===== src/rtl/store_buffer_lsu.sv =====
// store_buffer_lsu: load/store front end with a posted-store FIFO write buffer.
// Stores are buffered and drained to memory on cycles the memory port is not
// needed by a load. Loads return a registered response one cycle after accept.
// Optional feature macro: STORE_FWD_EN (defined = loads forward from the
// youngest matching buffered store; undefined = matching loads stall until
// the matching entries have drained).
module store_buffer_lsu #(
  parameter int DEPTH     = 4,
  parameter int MEM_WORDS = 24,
  parameter int AW        = 12,
  parameter int DW        = 12
) (
  input  logic          clk,
  input  logic          reset,
  input  logic          req_valid,
  input  logic          req_we,
  input  logic [AW-1:0] req_addr,
  input  logic [DW-1:0] req_wdata,
  output logic          req_ready,
  output logic          rsp_valid,
  output logic [DW-1:0] rsp_data,
  output logic          rsp_err,
  input  logic          flush,
  output logic          empty,
  output logic          MemWrite,
  output logic          MemRead,
  output logic [AW-1:0] address,
  output logic [DW-1:0] wd2,
  input  logic [DW-1:0] MemData_out
);

  localparam int PW = (DEPTH > 1) ? $clog2(DEPTH) : 1;
  localparam int CW = $clog2(DEPTH + 1);

  // Buffer storage and bookkeeping
  logic [AW-1:0]    addr_q [DEPTH];
  logic [DW-1:0]    data_q [DEPTH];
  logic [DEPTH-1:0] valid_q;
  logic [PW-1:0]    wr_ptr_q, wr_ptr_d;
  logic [PW-1:0]    rd_ptr_q, rd_ptr_d;
  logic [CW-1:0]    count_q, count_d;

  // Registered response and status
  logic             rsp_valid_q, rsp_valid_d;
  logic [DW-1:0]    rsp_data_q, rsp_data_d;
  logic             rsp_err_q, rsp_err_d;
  logic             empty_q, empty_d;

  // Request decode
  logic             is_load_s, is_store_s, in_range_s;
  logic             store_ok_s, load_ok_s;
  logic             load_acc_s, store_acc_s, push_s;
  logic             hit_s, use_fwd_s;
  logic [DW-1:0]    hit_data_s;
  logic             mem_read_s, drain_s;

  assign is_load_s  = req_valid & ~req_we;
  assign is_store_s = req_valid & req_we;
  assign in_range_s = (req_addr < AW'(MEM_WORDS));
  assign store_ok_s = (count_q < CW'(DEPTH)) & ~flush;

`ifdef STORE_FWD_EN
  assign load_ok_s = 1'b1;
  assign use_fwd_s = hit_s;
`else
  // Without forwarding a matching load waits for the buffer to drain past it
  assign load_ok_s = ~hit_s;
  assign use_fwd_s = 1'b0;
`endif

  assign load_acc_s  = is_load_s & load_ok_s;
  assign store_acc_s = is_store_s & store_ok_s;
  assign push_s      = store_acc_s & in_range_s;

  // Youngest-match search: walk from oldest to youngest so the last hit wins
  always_comb begin
    hit_s      = 1'b0;
    hit_data_s = '0;
    for (int i = 0; i < DEPTH; i++) begin
      if (valid_q[rd_ptr_q + PW'(i)] && (addr_q[rd_ptr_q + PW'(i)] == req_addr)) begin
        hit_s      = 1'b1;
        hit_data_s = data_q[rd_ptr_q + PW'(i)];
      end else begin
        hit_s      = hit_s;
        hit_data_s = hit_data_s;
      end
    end
  end

  // Memory port arbitration: a missing in-range load wins, otherwise drain the head
  always_comb begin
    mem_read_s = load_acc_s & in_range_s & ~use_fwd_s;
    drain_s    = ~mem_read_s & (count_q != '0);
    MemRead    = mem_read_s;
    MemWrite   = drain_s;
    if (mem_read_s) begin
      address = req_addr;
      wd2     = '0;
    end else if (drain_s) begin
      address = addr_q[rd_ptr_q];
      wd2     = data_q[rd_ptr_q];
    end else begin
      address = '0;
      wd2     = '0;
    end
  end

  // Ready: loads limited only by the forwarding mode, stores by space and flush
  always_comb begin
    if (!req_valid) begin
      req_ready = 1'b1;
    end else if (req_we) begin
      req_ready = store_ok_s;
    end else begin
      req_ready = load_ok_s;
    end
  end

  // Pointer, occupancy and response next-state
  always_comb begin
    wr_ptr_d = wr_ptr_q;
    rd_ptr_d = rd_ptr_q;
    count_d  = count_q;
    if (push_s) begin
      wr_ptr_d = wr_ptr_q + PW'(1);
    end else begin
      wr_ptr_d = wr_ptr_q;
    end
    if (drain_s) begin
      rd_ptr_d = rd_ptr_q + PW'(1);
    end else begin
      rd_ptr_d = rd_ptr_q;
    end
    case ({push_s, drain_s})
      2'b10:   count_d = count_q + CW'(1);
      2'b01:   count_d = count_q - CW'(1);
      default: count_d = count_q;
    endcase
    empty_d     = (count_d == '0);
    rsp_valid_d = load_acc_s;
    rsp_err_d   = (load_acc_s | store_acc_s) & ~in_range_s;
    if (load_acc_s && in_range_s) begin
      rsp_data_d = use_fwd_s ? hit_data_s : MemData_out;
    end else begin
      rsp_data_d = '0;
    end
  end

  // Buffer entries: invalidate the drained head, then fill the tail on a push
  always_ff @(posedge clk or negedge reset) begin
    if (!reset) begin
      valid_q <= '0;
      for (int i = 0; i < DEPTH; i++) begin
        addr_q[i] <= '0;
        data_q[i] <= '0;
      end
    end else begin
      if (drain_s) begin
        valid_q[rd_ptr_q] <= 1'b0;
      end
      if (push_s) begin
        valid_q[wr_ptr_q] <= 1'b1;
        addr_q[wr_ptr_q]  <= req_addr;
        data_q[wr_ptr_q]  <= req_wdata;
      end
    end
  end

  // Pointers, count and registered outputs
  always_ff @(posedge clk or negedge reset) begin
    if (!reset) begin
      wr_ptr_q    <= '0;
      rd_ptr_q    <= '0;
      count_q     <= '0;
      empty_q     <= 1'b1;
      rsp_valid_q <= 1'b0;
      rsp_data_q  <= '0;
      rsp_err_q   <= 1'b0;
    end else begin
      wr_ptr_q    <= wr_ptr_d;
      rd_ptr_q    <= rd_ptr_d;
      count_q     <= count_d;
      empty_q     <= empty_d;
      rsp_valid_q <= rsp_valid_d;
      rsp_data_q  <= rsp_data_d;
      rsp_err_q   <= rsp_err_d;
    end
  end

  assign rsp_valid = rsp_valid_q;
  assign rsp_data  = rsp_data_q;
  assign rsp_err   = rsp_err_q;
  assign empty     = empty_q;

endmodule


===== config.mk =====
export PLATFORM = ihp-sg13g2
export DESIGN_NAME = store_buffer_lsu
export DESIGN_NICKNAME = d
export VERILOG_FILES = /design/src/rtl/store_buffer_lsu.sv
export SDC_FILE = /design/constraint.sdc
export NUM_CORES = 1
export LEC_CHECK = 0
export ABC_AREA = 1
export CELL_PAD_IN_SITES_DETAIL_PLACEMENT = 1
export CELL_PAD_IN_SITES_GLOBAL_PLACEMENT = 1
export CORE_MARGIN = 20
export CORE_UTILIZATION = 45
export DETAILED_ROUTE_END_ITERATION = 8
export DONT_BUFFER_PORTS = 1
export PLACE_DENSITY_LB_ADDON = 0.3
export SLEW_MARGIN = 20
export SYNTH_ARGS = -nofsm -noshare
export SYNTH_HDL_FRONTEND = slang
export SYNTH_SLANG_ARGS = --single-unit

===== constraint.sdc =====
create_clock -name clk -period 2.1 [get_ports clk]
set_input_delay 0.42 -clock clk [delete_from_list [all_inputs] [get_ports clk]]
set_output_delay 0.42 -clock clk [all_outputs]
set_load 0.05 [all_outputs]

==> results of run 1 <==
[cell usage after synthesis (2+ instances only)]
cell type	instances
a22oi_1	24
nor2b_1	40
inv_1	56
buf_2	29
buf_8	7
a21oi_1	83
nand2b_1	11
and2_1	2
buf_4	5
nand2_2	18
xnor2_1	22
nor2_1	121
nand4_1	3
nand3_1	86
dfrbpq_1	122
o21ai_1	28
nand2_1	272
buf_1	16
nor3_1	4
[cell type report]
cell class                      instances  area, um^2
Multi-Input combinational cell        718        6350
Timing Repair Buffer                  218        2960
Fill cell                            1882       10900
Clock inverter                          6        32.7
Sequential cell                       122        5980
Clock buffer                           50        1510
Inverter                               58         345
[repair_timing]
action	4_1_cts	5_1_grt
setup buffers	67	14
pin swaps	35	24
endpoints found under the hold margin	0	0
gates cloned	0	0
gates resized for setup	81	57
setup endpoints to repair	34	46
[flip-flops by register name, summed over array words and instances (netlist names), 2 cells and up]
signal / flops
addr_q: 48
count_q: 3
data_q: 48
rd_ptr_q: 2
rsp_data: 12
valid_q: 4
wr_ptr_q: 2
[cells by family after synthesis]
kind of cell / after synthesis / share of synthesized area [%]
buf+inv: 115 / 7.27
xor+xnor: 22 / 2.47
compound gates: 136 / 9.90
simple gates: 560 / 34.1
flops: 122 / 46.2
[metal layers]
layer	up-vias	GRT usage (%)	wire length [um]
Metal5	-	0	36
Metal4	2	0.472	1550
Metal3	197	15.2	14100
Metal2	3416	26.9	18600
Metal1	3595	-	-
[path summary, 6_finish.rpt]
kind	start	end	slack (ns)	cells past startpoint
max	rd_ptr_q[0]	address[8]	-0.56	20
min	MemData_out[0]	rsp_data[0]	0.14	1
max reg2reg	rd_ptr_q[0]	rsp_err	-0.35	27
min reg2reg	addr_q[10]	addr_q[10]	0.29	1
max in group asynchronous	reset	addr_q[15]	1.88	0
min in group asynchronous	reset	rsp_data[7]	0.16	0
[where the power goes]
part | switching (W) | internal [W]
Combinational | 0.00223 | 0.00190
Clock | 0.000947 | 0.00227
Sequential | 0.0000527 | 0.00320
Total | 0.00323 | 0.00737
[stage by stage]
step / util [%] / setup TNS [ns] / cell area (um^2) / hold slack (ns)
finish: 61.2 / -14.22 / 17200 / 0.137
global route: 61.2 / -20.06 / 17200 / 0.103
CTS: 60.4 / -13.50 / 17000 / 0.115
detailed placement: 51.9 / -5.59 / 14600 / 0.280
global placement: 51.9 / -3.76 / 14600 / 0.278
floorplan: - / -1.73 / 13000 / 0.267
==> run metrics, run 1 <==
Max clock buf depth=3; cts hold-fix bufs=0; Worst slew margin=90.2%; critical path class=register to output port; register bit total from synthesis=122; synth unique cells=25; Worst path most repeated cell=nand2_1; Final ANT Viol Nets=0; fin. max-slew vios=0; Die Y=210 um; max incr delay on CP=0.25 ns; Post-synth top flop=dfrbpq_1; Worst Max-Slew Pin Slew=0.247 ns; final worst slack=-0.561 ns; pwr dens=617 mW/mm^2; CTS Sinks=122; TAP cells=0; CTS Buf Count=49; crit path launch type=register; Area Growth Syn to Fin=32.9%; synthesized area=roughly 0.013 mm^2; Root Buffer=buf_8; HP Class=input pin to register; vias in the first global route=7538; WL per Instance=slightly below 30 um; clock-pin slew on the worst setup and hold paths=0.03 ns; Buffers on Ports=0; global-route wire length before repair=52500 um; P_leak=694 nW; Synth Warn #=1; vias per cell=6.15; top post-synthesis cells by area=dfrbpq_1 46%, nand2_1 15%, nor2_1 6.8%, nand3_1 6.0%, a21oi_1 5.8%; # nets final=1208; cells after synthesis=955; most frequent cells in the layout=220 x nand2_1, 120 x dfrbpq_1, 105 x nor2_1, 103 x buf_8, 98 x buf_1; MaxCap Viol Count=0; sequential element share of the synthesized area=46.2%; Die X=210 um; RSZ-0062 raised after global routing=yes; crit path buf inv count=8; Hold Fails Final Rpt=0; max-fanout violation count=1; Critical Path RT=1.68 ns; layout cell share with drive strength beyond 1=between 20% and 30%; H-tree levels=5; Clock Skew=0.00706 ns; fmax=0.376 GHz; status=finished with violations; Clk Latency, worst-skew pair=0.37 ns; Tcrit/Tclk final=127%; DRC viols=0; routed via count=between 7000 and 8000; crit-path cells=inv_4 -> buf_16 -> buf_16 -> nand2_2 -> buf_1 -> buf_1 -> nand3_1 -> nand2_1 -> xnor2_1 -> nand2_1 -> nor2_2 -> nand2_1 -> nor2_1 -> nor3_2 -> nand3_1 -> nand2_2 -> buf_4 -> buf_8 -> inv_8 -> and3_2; Placement Setup Slack=-0.282 ns; Worst VDD drop=11.9 mV; share of the synthesized area in the top cell type=about 46%; Synth area leader=dfrbpq_1; Cells after DPL=1058; crit-path leading delay family=simple AND/OR/NAND/NOR gates; syn_area_per_cell=13.5 um^2; Mapped Nets=996; Core Region=0.0281 mm^2; Tmin final=2.66 ns; most common cell after layout, fill and taps aside=nand2_1; Starting Density=46.0%; final setup fails=29; Cell Count, Final, Fillers Out=1172; DPL Wire Length=roughly 23000 um; initial antenna violation count=0; CTS tree=done; Worst Setup End Kind=output port; failing checks=max-fanout violations, negative setup slack; largest net degree at the start of global routing=about 120; DRT Wirelength=34200 um; # diodes=0; initial DRC count=402; total power=0.0106 W; slowest CP cell=dfrbpq_2; drt first pass iters=4; critical path arrival=2.24 ns; CP Max Fanout=7; Tot GR Track Use=10.3%; Die ar.=0.0439 mm^2; row cnt=44; I/O pins=83; Remaining Overflow, GRT=0; RePlAce Congestion=0.508
(Power assumes the default switching activity.)
==> inputs of run 2 (changes only) <==
- ABC_AREA: 1 -> not set
- CORE_MARGIN: 20 -> not set
- REMOVE_ABC_BUFFERS: not set -> 1
==> run 2 against run 1 <==
- the run still ends with max-fanout violations, negative setup slack unresolved
- design area is 6.7% lower
- sequential share of layout area is 2.5 points higher
- via count is 25% lower
- maximum frequency is 0.55% lower
- clock skew is 0.0086 ns higher
- final cell count is 31% lower
- global-route usage is 0.96 points lower
- first-iteration DRC count is 20% lower
- register-to-register slack better by 0.37 ns
- area after synthesis is 1.6% lower
- critical endpoint is now address[3]
- largest cell class unchanged
==> run metrics, run 2 <==
Tcrit/Tclk final=127% (+0.70 points); Synth area leader=dfrbpq_1; Worst Setup End Kind=output port; H-tree levels=5 (unchanged); critical path class=register to output port; Net Sw Frac=21.7% (-8.8 points); Tot GR Track Use=9.34% (-0.96 points); Worst R2R Path Depth=14 (-48%); DRT Wirelength=29000 um (-15%); Die ar.=0.0413 mm^2 (-6.0%); Hold Fails Final Rpt=0 (unchanged); Worst Max-Slew Pin Slew=0.452 ns (+0.205 ns); sequential power share=37.1% (+6.4 points); critical path arrival=2.26 ns (+0.02 ns); I/O pins=83 (unchanged); Core Region=0.0279 mm^2 (-0.85%); synthesized area=0.0127 mm^2 (-1.6%); max-fanout violation count=1 (unchanged); sequential element share of the synthesized area=47.0% (+0.76 points); row cnt=44 (unchanged); TAP cells=0 (unchanged); P_leak=800 nW (+15%); final core utilization=57.5% (-3.6 points); Post-synth top flop=dfrbpq_1; drt first pass iters=4 (unchanged); most numerous cell in the Yosys netlist=mux2_1; vias per cell=6.70 (+8.9%); HP Class=input pin to register; Starting Density=45.7% (-0.35 points); CP Max Fanout=8 (+1); WHS Path Cells=1 (unchanged); Die Y=203 um (-3.0%); Final ANT Viol Nets=0 (unchanged); global-route wire length before repair=43700 um (-17%); final worst slack=-0.575 ns (-0.0148 ns); pwr dens=553 mW/mm^2 (-10%); Clk Latency, worst-skew pair=0.38 ns (about the same); Clock Power Share=36.1% (+5.8 points); combinational power share=26.8% (-12 points); WL per Instance=36.0 um (+23%); Buffers on Ports=0 (unchanged); Die X=203 um (-3.0%); status=finished with violations; cells after synthesis=630 (-34%); Synth Warn #=1 (unchanged); placed inst area=0.0139 mm^2 (-4.7%); RePlAce Congestion=0.499 (-1.9%); register bit total from synthesis=122 (unchanged); crit-path cells=buf_8 -> buf_4 -> mux2_1 -> xnor2_1 -> buf_1 -> nor3_2 -> a22oi_1 -> nor3_2 -> nor4_2 -> and2_2 -> buf_8 -> mux2_1 -> buf_8; CTS Sinks=122 (unchanged); fin. max-slew vios=0 (unchanged); Worst VDD drop=6.14 mV (-49%); routed via count=5398 (-25%); DRC viols=0 (unchanged); Worst path most repeated cell=buf_8; synth unique cells=35 (+40%); DPL Wire Length=20800 um (-11%); Tmin final=2.68 ns (+0.0148 ns); initial DRC count=320 (-20%); largest net degree at the start of global routing=123 (unchanged); Net Switching=0.00192 W (-41%); most frequent cells in the layout=128 x mux2_1, 121 x dfrbpq_1, 93 x buf_1, 80 x buf_8; CTS Buf Count=49 (unchanged); worst reg-to-reg setup slack=0.02 ns (+0.37 ns); final setup fails=27 (-6.9%); internal power=0.00694 W (-5.8%); CTS tree=done; clock-pin slew on the worst setup and hold paths=0.02 ns (about the same); Remaining Overflow, GRT=0 (unchanged); Critical Path RT=1.68 ns (about the same); failing checks=max-fanout violations, negative setup slack; Max clock buf depth=3 (unchanged); vias in the first global route=5929 (-21%); max incr delay on CP=0.23 ns (-0.02 ns); Worst slew margin=82.0% (-8.2 points); most common cell after layout, fill and taps aside=mux2_1; share of the synthesized area in the top cell type=47.0% (+0.76 points); top post-synthesis cells by area=dfrbpq_1 47%, mux2_1 19%, xnor2_1 4.4%, mux4_1 3.9%, and2_1 3.1%; Clock Skew=0.0157 ns (+0.00863 ns); initial antenna violation count=0 (unchanged); Root Buffer=buf_8; MaxCap Viol Count=0 (unchanged); fin area=0.0160 mm^2 (-6.7%); # nets final=843 (-30%); hold_ws=0.127 ns (-0.00959 ns); Area Growth Syn to Fin=26.0%; layout cell share with drive strength beyond 1=19.9% (-4.3 points); RSZ-0062 raised after global routing=yes; syn_area_per_cell=20.2 um^2 (+49%); fmax=0.374 GHz (-0.55%); crit path launch type=register; top cells by count, synth=135 x mux2_1, 122 x dfrbpq_1, 44 x and2_1, 39 x xnor2_1, 27 x nor2_1; slowest CP cell=dfrbpq_2; # diodes=0 (unchanged)
## run 2: cell count changes in the layout (fill, tap and decap cells not counted), sizes merged, moves of 12 or more
cell,before,now
a221oi,0,13
mux2,0,136
nor2,121,28
and2,2,44
nor2b,41,26
nand2,290,16
xnor2,22,39
inv,64,31
nand3,86,14
a21oi,83,20
buf,268,220
o21ai,28,16
mux4,0,13
## run 2: final timing paths
path / from / to
worst max register to register: rd_ptr_q[1] / rd_ptr_q[1]
min in group asynchronous: reset / data_q[31]
max in group asynchronous: reset / addr_q[45]
worst min-delay path: MemData_out[5] / rsp_data[5]
worst max-delay path: rd_ptr_q[1] / address[3]
worst min register to register: addr_q[5] / addr_q[5]
## run 2: logic make-up (layout without fill, tap and decap cells)
family	count (synthesis)	in the layout	share of synthesized area [%]
muxes	149	149	23.3
xor gates and xnor gates	49	49	5.59
buffers and inverters	75	251	6.26
DFF	122	122	47.0
AOI/OAI and AO/OA	67	67	5.69
and+or+nand+nor	168	168	12.2
## run 2: power groups by stage
stage,logic (W),clock network (W),registers [W]
floorplan,0.00118,0,0.00349
global placement,0.00191,0,0.00330
detailed placement,0.00194,0,0.00330
CTS,0.00223,0.00322,0.00329
global route,0.00249,0.00334,0.00329
finish,0.00237,0.00320,0.00329
## run 2: cell type report
| cell class | instances | area, um^2 |
|---|---|---|
| fill | 1676 | 11800 |
| clock inverter | 6 | 32.7 |
| sequential | 122 | 5980 |
| multi-input combinational | 433 | 6040 |
| inverter | 25 | 140 |
| timing repair buffer | 171 | 2340 |
| clock buffer | 49 | 1500 |
## run 2: worst max-delay path: cells and delay by family (launching register included)
family | cells | cell delay, ns
and+or+nand+nor | 4 | 0.52
muxes | 2 | 0.36
buffers and inverters | 5 | 0.54
DFF | 1 | 0.23
AOI/OAI and AO/OA | 1 | 0.11
xor gates and xnor gates | 1 | 0.11
## run 2: per-layer routing
layer	wire length, um	GRT usage, %	up-vias
Metal4	697	0.259	0
Metal2	15900	23.7	2635
Metal1	-	-	2667
Metal3	12500	14.5	96
Metal5	0	0	-
## run 2: stage by stage
step | setup WS, ns | setup TNS, ns | power (W) | std cells
2_1_floorplan | -1.56 | -58.99 | 0.00466 | 580
3_3_place_gp | -0.229 | -6.97 | 0.00522 | 734
3_5_place_dp | -0.278 | -8.67 | 0.00524 | 734
4_1_cts | -0.565 | -14.40 | 0.00873 | 799
5_1_grt | -0.702 | -17.98 | 0.00913 | 806
6_report | -0.575 | -14.51 | 0.00886 | 806
## run 2: what timing repair did
item / CTS / global route
setup buffers: 11 / 10
hold buffers: 0 / 0
endpoints found under the setup margin: 40 / 37
hold endpoints to repair: 0 / 0
pin swaps: 19 / 25
gates resized for setup: 28 / 33
cloned: 0 / 0
==> inputs of run 3 (changes only) <==
- CAP_MARGIN: not set -> 20
- CORE_ASPECT_RATIO: not set -> 1.75
- CORE_MARGIN: not set -> 17
==> run 3 against run 2 <==
- the run still ends with max-fanout violations, negative setup slack unresolved
- first-iteration DRC count up 26%
- worst setup slack worse by 0.13 ns
- clock power about the same
- via count up 9.0%
- global-route usage up 1.3 points
- sequential power about the same
- power down 1.5%
- utilization up 0.42 points
- register-to-register slack worse by 0.13 ns
- clock skew up 0.0015 ns
- non-clock buffer count up 25
- routed wire length up 12%
==> run metrics, run 3 (same netlist as run 2, synthesis figures left out) <==
status=finished with violations; failing checks=max-fanout violations, negative setup slack; max incr delay on CP=0.22 ns (about the same); Hold Fails Final Rpt=0 (unchanged); Area Growth Syn to Fin=26.6%; Die X=161 um (-21%); Tcrit/Tclk final=134% (+6.4 points); placed inst area=0.0142 mm^2 (+2.2%); most common cell after layout, fill and taps aside=mux2_1; most frequent cells in the layout=133 x mux2_1, 121 x dfrbpq_1, 117 x buf_1, 80 x buf_8, 39 x xnor2_1; Worst slew margin=82.9% (+0.96 points); Reg-to-Reg Start=rd_ptr_q[1]; Worst Setup End Kind=output port; CTS Sinks=122 (unchanged); CP Max Fanout=8 (unchanged); initial antenna violation count=0 (unchanged); fin area=0.0161 mm^2 (+0.44%); worst reg-to-reg setup slack=-0.11 ns (-0.13 ns); RSZ-0062 raised after global routing=yes; FF-to-FF End=rd_ptr_q[1]; DPL Wire Length=23800 um (+14%); CP Launch Point=rd_ptr_q[1]; Worst setup endpoint=wd2[6]; Buffers on Ports=0 (unchanged); Tot GR Track Use=10.6% (+1.3 points); Root Buffer=buf_8; grt peak-use layer=Metal2; Critical Path RT=1.68 ns (about the same); Clock Skew=0.0172 ns (+0.00148 ns); CTS tree=done; DRC viols=0 (unchanged); Worst VDD drop=10.2 mV (+66%); Remaining Overflow, GRT=0 (unchanged); Die ar.=0.0413 mm^2 (+0.11%); fmax=0.356 GHz (-4.8%); critical path class=register to output port; vias per cell=7.08 (+5.7%); Clk Latency, worst-skew pair=0.37 ns (about the same); row cnt=58 (+32%); layout cell share with drive strength beyond 1=19.7% (-0.12 points); DRT Wirelength=32400 um (+12%); Worst R2R Path Depth=13 (-1); largest net degree at the start of global routing=123 (unchanged); slowest CP cell=dfrbpq_2; Cell Count, Final, Fillers Out=831 (+3.1%); cts hold-fix bufs=0 (unchanged); Max clock buf depth=3 (unchanged); clock-pin slew on the worst setup and hold paths=0.02 ns (about the same); WL per Instance=39.0 um (+8.3%); Core Region=0.0278 mm^2 (-0.29%); crit-path cells=buf_8 -> buf_2 -> mux2_1 -> mux2_1 -> xnor2_1 -> nand4_1 -> a21oi_1 -> a221oi_1 -> buf_2 -> a21oi_2 -> buf_8 -> buf_16 -> and2_1 -> buf_8; vias in the first global route=5936 (+0.12%); Final ANT Viol Nets=0 (unchanged); Tmin final=2.81 ns (+0.134 ns); MaxCap Viol Count=0 (unchanged); global-route wire length before repair=47700 um (+9.3%); max-fanout violation count=1 (unchanged); Metal3 Track Usage GR=13.2% (-1.2 points); initial DRC count=402 (+26%); routed via count=5882 (+9.0%); critical path arrival=2.39 ns (+0.13 ns); crit path buf inv count=6 (+1); Metal4 GRT Util=2.20% (+1.9 points); final setup fails=30 (+11%); # diodes=0 (unchanged); critical path depth=14 (+1); Die Y=256 um (+26%); grt Metal2 use=29.1% (+5.4 points); RePlAce Congestion=0.560 (+12%); I/O pins=83 (unchanged); # nets final=868 (+3.0%); Worst Max-Slew Pin Slew=0.428 ns (-0.0240 ns); CTS Buf Count=49 (unchanged); drt first pass iters=5 (+1); total power=0.00873 W (-1.5%); Worst path most repeated cell=buf_8; Post-Route Setup TNS=-17.81 ns (-3.30 ns); H-tree levels=5 (unchanged); crit path launch type=register; fin. max-slew vios=0 (unchanged); pwr dens=542 mW/mm^2 (-1.9%); TAP cells=0 (unchanged); crit-path leading delay family=buffers and inverters; final worst slack=-0.709 ns (-0.134 ns); Starting Density=45.8% (+0.13 points); P_leak=791 nW (-1.2%); Cells after DPL=758 (+3.3%); HP Class=input pin to register
==> run 3: cell types whose count changed in the layout (fill, tap and decap cells not counted), sizes merged <==
cell,change
buf,+25
==> run 3: power by group <==
group,internal (W),total [W],switching [W]
Clock,0.00226,0.00319,0.000930
Combinational,0.00128,0.00225,0.000971
Sequential,0.00324,0.00329,0.0000451
Total,0.00678,0.00873,0.00195
==> run 3: per-layer routing <==
layer	wire [um]	part of all wire, %	vias up
Metal5	16	0.049	-
Metal4	3560	11	3
Metal3	11700	36	333
Metal2	17200	53	2823
Metal1	-	-	2723
==> run 3: per-stage QoR <==
step	hold WS [ns]	utilization (%)	worst slack, ns
floorplan	0.265	-	-1.56
global placement	0.277	51.1	-0.425
detailed placement	0.282	51.1	-0.422
CTS	0.132	57.5	-0.608
global route	0.0831	58.0	-0.803
finish	0.137	58.0	-0.709
==> run 3: final cells by class <==
type,count,area (um^2)
timing repair buffer,196,2410
fill,1664,11700
multi-input combinational,433,6040
clock buffer,49,1500
sequential,122,5980
inverter,25,140
clock inverter,6,32.7
==> run 3: how the worst min path moves through the flow <==
stage | start | end | slack [ns] | depth (start not counted)
CTS | MemData_out[8] | rsp_data[8] | 0.13 | 1
detailed placement | addr_q[6] | addr_q[6] | 0.28 | 1
floorplan | addr_q[6] | addr_q[6] | 0.26 | 1
global route | MemData_out[3] | rsp_data[3] | 0.08 | 1
finish | MemData_out[8] | rsp_data[8] | 0.14 | 1
global placement | addr_q[45] | addr_q[45] | 0.28 | 1
==> run 3: repair_timing <==
| item | CTS | global route |
|---|---|---|
| setup buffers | 14 | 6 |
| pin swaps | 24 | 5 |
| resized for setup | 29 | 20 |
| endpoints found under the setup margin | 45 | 40 |
